--- src/rtl/btn_pkg.sv ---
// Shared types and helpers for the push-button conditioning chain.
package btn_pkg;

    typedef enum logic [1:0] {
        IDLE,
        PRESS_WAIT,
        PRESSED,
        RELEASE_WAIT
    } btn_state_e;

    // Bits needed to hold 0..n; a zero-length count still gets one bit.
    function automatic int unsigned cnt_width(input int unsigned n);
        return (n > 0) ? $clog2(n + 1) : 1;
    endfunction

endpackage

--- src/rtl/sync_2ff.sv ---
// Two-flop synchroniser for an asynchronous board input.
module sync_2ff #(
    parameter logic RST_VAL = 1'b0
) (
    input  logic clk,
    input  logic rst_n,
    input  logic d,
    output logic q
);

    logic meta;

    always_ff @(posedge clk or negedge rst_n) begin
        if (!rst_n) begin
            meta <= RST_VAL;
            q    <= RST_VAL;
        end else begin
            meta <= d;
            q    <= meta;
        end
    end

endmodule

--- src/rtl/btn_debounce.sv ---
// Raw push-button pin to debounced level plus press/release/long-press pulses.
//
// state        | meaning
// IDLE         | released and stable
// PRESS_WAIT   | pressed samples seen, counting towards acceptance
// PRESSED      | pressed and stable
// RELEASE_WAIT | released samples seen, counting towards acceptance
module btn_debounce
    import btn_pkg::*;
#(
    parameter int unsigned DEBOUNCE_COUNT = 1000000,
    parameter int unsigned LONG_COUNT     = 50000000,
    parameter bit          ACTIVE_LOW     = 1'b1
) (
    input  logic clk,
    input  logic rst_n,
    input  logic btn_in,
    output logic btn_level,
    output logic btn_press,
    output logic btn_release,
    output logic btn_long
);

    localparam int unsigned    CW        = cnt_width(DEBOUNCE_COUNT);
    localparam int unsigned    LW        = cnt_width(LONG_COUNT);
    localparam logic [CW-1:0]  CNT_LAST  = CW'(DEBOUNCE_COUNT - 1);
    localparam logic [LW-1:0]  LONG_LAST = (LONG_COUNT > 0) ? LW'(LONG_COUNT - 1) : '0;
    localparam logic [LW-1:0]  LONG_MAX  = LW'(LONG_COUNT);

    logic            pin_sync;
    logic            btn_s;
    btn_state_e      state, state_nxt;
    logic [CW-1:0]   cnt, cnt_nxt;
    logic            level_nxt, press_nxt, release_nxt;
    logic [LW-1:0]   lcnt;

    sync_2ff #(.RST_VAL(ACTIVE_LOW)) u_sync (
        .clk   (clk),
        .rst_n (rst_n),
        .d     (btn_in),
        .q     (pin_sync)
    );

    assign btn_s = pin_sync ^ ACTIVE_LOW;

    always_comb begin
        state_nxt   = state;
        cnt_nxt     = cnt;
        level_nxt   = btn_level;
        press_nxt   = 1'b0;
        release_nxt = 1'b0;
        case (state)
            IDLE: begin
                if (btn_s) begin
                    state_nxt = PRESS_WAIT;
                    cnt_nxt   = CW'(1);
                end else begin
                    cnt_nxt   = '0;
                end
            end
            PRESS_WAIT: begin
                if (!btn_s) begin
                    state_nxt = IDLE;
                    cnt_nxt   = '0;
                end else if (cnt == CNT_LAST) begin
                    state_nxt = PRESSED;
                    cnt_nxt   = '0;
                    level_nxt = 1'b1;
                    press_nxt = 1'b1;
                end else begin
                    cnt_nxt   = cnt + CW'(1);
                end
            end
            PRESSED: begin
                if (!btn_s) begin
                    state_nxt = RELEASE_WAIT;
                    cnt_nxt   = CW'(1);
                end else begin
                    cnt_nxt   = '0;
                end
            end
            RELEASE_WAIT: begin
                if (btn_s) begin
                    state_nxt = PRESSED;
                    cnt_nxt   = '0;
                end else if (cnt == CNT_LAST) begin
                    state_nxt   = IDLE;
                    cnt_nxt     = '0;
                    level_nxt   = 1'b0;
                    release_nxt = 1'b1;
                end else begin
                    cnt_nxt     = cnt + CW'(1);
                end
            end
            default: begin
                state_nxt = IDLE;
                cnt_nxt   = '0;
                level_nxt = 1'b0;
            end
        endcase
    end

    always_ff @(posedge clk or negedge rst_n) begin
        if (!rst_n) begin
            state       <= IDLE;
            cnt         <= '0;
            btn_level   <= 1'b0;
            btn_press   <= 1'b0;
            btn_release <= 1'b0;
        end else begin
            state       <= state_nxt;
            cnt         <= cnt_nxt;
            btn_level   <= level_nxt;
            btn_press   <= press_nxt;
            btn_release <= release_nxt;
        end
    end

    // lcnt is held at zero while released, so the press edge always starts it from zero.
    always_ff @(posedge clk or negedge rst_n) begin
        if (!rst_n) begin
            lcnt     <= '0;
            btn_long <= 1'b0;
        end else begin
            btn_long <= 1'b0;
            if (!btn_level) begin
                lcnt <= '0;
            end else if (lcnt != LONG_MAX) begin
                lcnt <= lcnt + LW'(1);
            end
            if ((LONG_COUNT != 0) && btn_level && (lcnt == LONG_LAST)) begin
                btn_long <= 1'b1;
            end
        end
    end

endmodule

--- config.mk ---
export PLATFORM = asap7
export DESIGN_NAME = btn_debounce
export DESIGN_NICKNAME = d
export VERILOG_FILES = /design/src/rtl/btn_pkg.sv /design/src/rtl/sync_2ff.sv /design/src/rtl/btn_debounce.sv
export SDC_FILE = /design/constraint.sdc
export NUM_CORES = 1
export LEC_CHECK = 0
export BUFFER_PORTS_ARGS = -buffer_cell BUFx3_ASAP7_75t_R
export CORE_MARGIN = 1.5
export CORE_UTILIZATION = 23
export CORNER = WC
export CTS_BUF_LIST = BUFx8_ASAP7_75t_R
export DETAILED_ROUTE_END_ITERATION = 10
export GPL_ROUTABILITY_DRIVEN = 0
export HOLD_SLACK_MARGIN = 8.0
export MAX_ROUTING_LAYER = M5
export PLACE_DENSITY = 0.41
export SYNTH_ARGS = -nofsm -noshare
export SYNTH_HDL_FRONTEND = slang
export SYNTH_SLANG_ARGS = --single-unit
--- constraint.sdc ---
# times in ps, capacitances in fF
create_clock -name clk -period 1090 [get_ports clk]
set_clock_uncertainty 20 [all_clocks]
set_input_delay 163.5 -clock clk [delete_from_list [all_inputs] [get_ports clk]]
set_output_delay 163.5 -clock clk [all_outputs]
set_load 3 [all_outputs]
# After elaboration in Yosys (flattened, before gate mapping)
# Index checks and enable logic that the tools add are counted.
totals:
  mem_count: 0
  elab_cells: 57
  regBits: 54
  latchBits: 0
  output_inout_bits: 4
  inputBits: 3
  romBits: 0
  ram_bits: 0
classes:
  n_eq_ne: 15
  multipliers: 0
  bitwise: 0
  n_mux: 26
  addsub: 2
  div: 0
  n_lt_le_gt_ge: 0
  reduce_logical: 5
  shifts: 0
ops:
  columns: ["cell", "count"]
  rows:
  - ["case mux 20 bit (4 select lines)", 1]
  - ["two-way mux 20 bit", 3]
  - ["two-way mux 26 bit", 2]
  - ["adder 26 x 1 -> 26 bit (second input constant)", 1]
  - ["equality test 26 bit (second input constant)", 1]
  - ["inequality test 26 bit (second input constant)", 1]
  - ["adder 20 x 1 -> 20 bit (second input constant)", 1]
  - ["equality test 20 bit (second input constant)", 1]
  - ["two-way mux 1 bit", 12]
  - ["two-way mux 2 bit", 6]
  - ["inequality test 2 bit (second input constant)", 4]
  - ["case mux 2 bit (4 select lines)", 1]
  - ["inequality test 2 x 1 -> 1 bit (second input constant)", 3]
  - ["AND reduction 5 bit", 1]
  - ["equality test 2 bit (second input constant)", 2]
  - ["AND reduction 4 bit", 1]
  - ["inequality test 3 x 2 -> 1 bit (second input constant)", 1]
  - ["inequality test 3 bit (second input constant)", 1]
  - ["equality test 2 x 1 -> 1 bit (second input constant)", 1]
  - ["logical NOT 2 bit", 1]
  - ["case mux 1 bit (2 select lines)", 1]
  - ["nonzero test 2 bit", 1]
  - ["logical AND 1 bit", 1]

# Depth between registers and ports, before layout
logic_depth:
  ltp_word: 4
  depth_mapped: 7
  ltp_nobuf: 5

# Cells and area by module
# A second synthesis with hierarchy kept.
hier_totals:
  hier_cells: 239
  area_unflattened_um2: 38.098
by_module_without_submodules:
  columns: ["module", "cells_per_inst", "area_per_inst_um2", "n_inst", "seq_area_each_um2"]
  rows:
  - ["btn_debounce", 234, 37.150, 1, 19.712]
  - ["sync_2ff", 5, 0.948, 1, 0.758]

# Worst setup path before layout
# OpenSTA, ideal clock, no wires.
synth_timing:
  path_type: "register to register"
  from: "reg lcnt[0]"
  to: "reg lcnt[25]"
  t_arrival_ps: 474.4
  n_path_buf: 1
  required_time_ps: 1036.5
  setup_time_ps: 33.5
  setup_slack_ps: 562.1
  stages_incl_launch_ff: 7
  synth_period_minus_slack_ps: 527.9
  path_cell_list: "DFFASRHQNx1 OR5x1 BUFx3 OR4x1 OR5x1 XOR2x2 AND2x4"
synth_via:
  elab_chain_cells: 3
  word_cells_on_any_way: 5
  cone_classes: "add/sub: 1; eq/ne: 2; mux: 2"
synth_rtl:
  columns: ["element", "line", "source"]
  rows:
  - ["start: declaration", "btn_debounce.sv:35", "logic [LW-1:0] lcnt;"]
  - ["start signal: assignment", "btn_debounce.sv:129", "lcnt <= lcnt + LW'(1);"]
  - ["adder 26 x 1 -> 26 bit", "btn_debounce.sv:129", null]
  - ["two-way mux 26 bit", "btn_debounce.sv:128", "end else if (lcnt != LONG_MAX) begin"]
  - ["two-way mux 26 bit", "btn_debounce.sv:126", "if (!btn_level) begin"]
# Parallel ways exist; a longest one is shown, timed or not. The select of a mux whose other input is x is not followed.
# A chain may end at the register's enable or synchronous reset.

# Final worst setup path
# Same ends and word-level chain as after synthesis.

==> reports/metrics.cfg <==
[die]
start_util_pct = 23.45
dieWidth_um = 15.89
die_h_um = 15.89
num_io_pins = 7
fp-row-count = 47
dieArea_um2 = 252.6
core-area_um2 = 163.1

[synthesis]
syn-cell-area_um2 = 38.24
synth_area_per_cell_um2 = 0.1593
seq_area_frac_synth_pct = 53.53
synth-seq-cells = 54
ys.warnings.count = 1
synth_cell_types = 24
syn_inst = 240

[power_and_ir_drop]
p_sw_share_pct = 29.53
p_switching_mw = 0.01750
power_mw = 0.05926
power.density_nw_per_um2 = 1332
clkPwrFrac_pct = 50.3
p_comb_share_pct = 5.5
p_leak_nw = 408.0
cell_internal_pwr_mw = 0.04135
seq_power_share_pct = 44.3
ir_worst_vdd_v = 0.0004601

[clock_network]
clock-root-buffer = BUFx8
holdBufCountCts = 0
clock_latency_ps = 72
cts_max_level = 2
cts_sinks = 54
clk_pin_slew_ps = 27
clock_path_buffers = 2
postCtsSetupBuffers = 0
cts-buffers-inserted = 5
cts_tree = built
post_cts_resized = 0

[setup_path]
regToRegSetupSlack_ps = 536
worst_r2r_path_depth = 5
path_max_fanout = 8
r2r-start = lcnt[0]
slowest_stage = DFFASRHQNx1
cpMostUsedCell = OR5x1
crit_path_end_kind = flop
cpPeakStageDelay_ps = 120
cp.arrival_ps = 577
reg2reg_to = lcnt[25]
path_cells = OR5x1 -> OR4x1 -> OR5x1 -> XOR2x2 -> AND2x4
crit_required_ps = 1113
critPathKind = flop to flop
cp-start-kind = flop

[grt]
grt_pass1_wl_mm = 1.075
grt_usage_pct = 4.295
grt_overflow = 0
grt_pass1_vias = 2191
grt_max_degree = 30

[final_layout]
utilization_pct = 27.28
n_antenna_cell = 0
finish.net_count = 303
fill_cells = 729
instances_no_fill = 395
layout-drive-gt1-share_pct = 18.94
syn_to_final_growth_pct = 16.32

[sta]
slew_viol_final = 0
slew_headroom_pct = 41.80
finalHoldViolations = 0
max_freq_mhz = 1807
finalSetupViolCount = 0
tightestPinTransition_ps = 186.2
rsz0062_at_grt = no
post-route-period-util_pct = 50.79
setup_tns_ps = 0
period_minus_slack_ps = 553.6

[routing]
via_per_inst = 5.957
wl_um = 657
wl_per_cell_um = 1.663
antenna_left = 0
vias = 2353
drcViolationCount = 0
first_pass_iters = 3
drt_iter0_drc = 76

[min_path]
holdPathStages = 1
hold_start = u_sync.meta
hold_path_end = u_sync.q
hold_class = flop to flop

[job]
cap_violations = 0

[place]
dp_cells = 387
io_buffer_count = 6
hpwl_um = 440.3

[outcome]
status = complete, no violations

==> cells in the mapped netlist, drive strengths merged <==
master     count  area, µm²
DFFASRHQN     54      20.47
AND3          30      2.639
NAND2         20      1.750
OR3           20      1.750
INV           15     0.6561
OR4           15      1.531
OAI21         13      1.516
AND2          12      1.108
XOR2          12      1.925
OR2           10     0.8748
BUF            8     0.6415
OR5            7     0.8165
NOR2           6     0.5249
AND4           4     0.4082
OA21           3     0.3062
AO21           2     0.1750
AOI21          2     0.2333
NOR3           2     0.3208
OA211          2     0.2333
XNOR2          2     0.3208
TIEHI          1    0.04374
==> critical path: cells and delay by family, from the launching register on <==
| kind | cells | cell delay [ps] |
|---|---|---|
| xor gates and xnor gates | 1 | 56 |
| DFF | 1 | 120 |
| and+or+nand+nor | 4 | 328 |
==> power groups by stage <==
stage          Sequential, mW  Combinational [mW]  Clock, mW
2_1_floorplan          0.0268             0.00218          0
3_5_place_dp           0.0269             0.00323          0
3_3_place_gp           0.0269             0.00322          0
5_1_grt                0.0262             0.00354     0.0320
6_report               0.0262             0.00323     0.0298
4_1_cts                0.0262             0.00324     0.0308
==> logic make-up after synthesis <==
group,after synthesis,synth area share [%]
AND/OR/NAND/NOR,126,30.65
flip-flops,54,53.53
buffers and inverters,23,3.393
AO/OA/AOI/OAI,22,6.443
XOR/XNOR,14,5.871
other,1,0.1144
==> layer usage <==
layer | routed length (µm) | GRT usage, %
M2 | 312 | 8.114
M6 | 0 | -
M7 | 0 | -
M3 | 307 | 6.053
M4 | 26 | 1.057
M5 | 11 | 0.9318
==> cell usage in the layout (no fill, tap or decap) <==
| cell | synthesis | final |
|---|---|---|
| BUFx3 | 4 | 6 |
| OR3x1 | 20 | 20 |
| AND2x2 | 11 | 11 |
| NOR3x1 | 2 | 2 |
| OR4x1 | 15 | 15 |
| AOI21x1 | 2 | 2 |
| AND4x1 | 4 | 4 |
| OR2x2 | 10 | 10 |
| AND3x2 | 1 | 1 |
| OA211x2 | 2 | 2 |
| XNOR2x2 | 2 | 2 |
| OA21x2 | 3 | 3 |
| DFFASRHQNx1 | 54 | 54 |
| AND2x4 | 1 | 1 |
| INVx2 | 0 | 1 |
| TIEHIx1 | 1 | 54 |
| XOR2x2 | 12 | 12 |
| NAND2x1 | 20 | 20 |
| BUFx8 | 0 | 6 |
| NOR2x1 | 6 | 6 |
| OAI21x1 | 13 | 13 |
| INVx1 | 15 | 16 |
| AND3x1 | 29 | 29 |
| BUFx2 | 4 | 2 |
| OR5x1 | 7 | 7 |
| AO21x1 | 2 | 2 |
==> state kept, by name (all words and copies together) (netlist names) <==
name / flops
btn_release: 1
state: 2
btn_level: 1
cnt: 20
lcnt: 26
btn_long: 1
u_sync.meta: 1
u_sync.q: 1
btn_press: 1
==> cell type report <==
class / instances / area [µm²] / share of cell area [%]
multi-input cells: 162 / 16.43 / 36.94
inverters: 15 / 0.6561 / 1.475
clock buffers: 6 / 1.050 / 2.360
repair buffers: 8 / 0.6707 / 1.508
well taps: 94 / 2.741 / 6.162
flip-flops and latches: 54 / 20.47 / 46.02
clock inverters: 2 / 0.1021 / 0.2294
tie cells: 54 / 2.362 / 5.310
==> per-stage QoR <==
stage | area [µm²] | worst slack, ps | hold slack (ps)
2_1_floorplan | 40.56 | 562.1 | 47.23
3_3_place_gp | 43.33 | 541.6 | 47.63
3_5_place_dp | 43.33 | 537.5 | 48.21
4_1_cts | 44.48 | 534.6 | 48.07
5_1_grt | 44.48 | 522.8 | 49.57
6_report | 44.48 | 536.4 | 47.63
==> worst max-delay path by stage <==
| stage | startpoint | endpoint | slack (ps) | cells past startpoint |
|---|---|---|---|---|
| floorplan | lcnt[0] | lcnt[25] | 562 | 6 |
| global placement | lcnt[0] | lcnt[25] | 542 | 5 |
| detailed placement | lcnt[0] | lcnt[25] | 537 | 5 |
| CTS | lcnt[0] | lcnt[25] | 535 | 5 |
| global route | lcnt[0] | lcnt[25] | 523 | 5 |
| finish | lcnt[0] | lcnt[25] | 536 | 5 |
(Power assumes the default switching activity.)
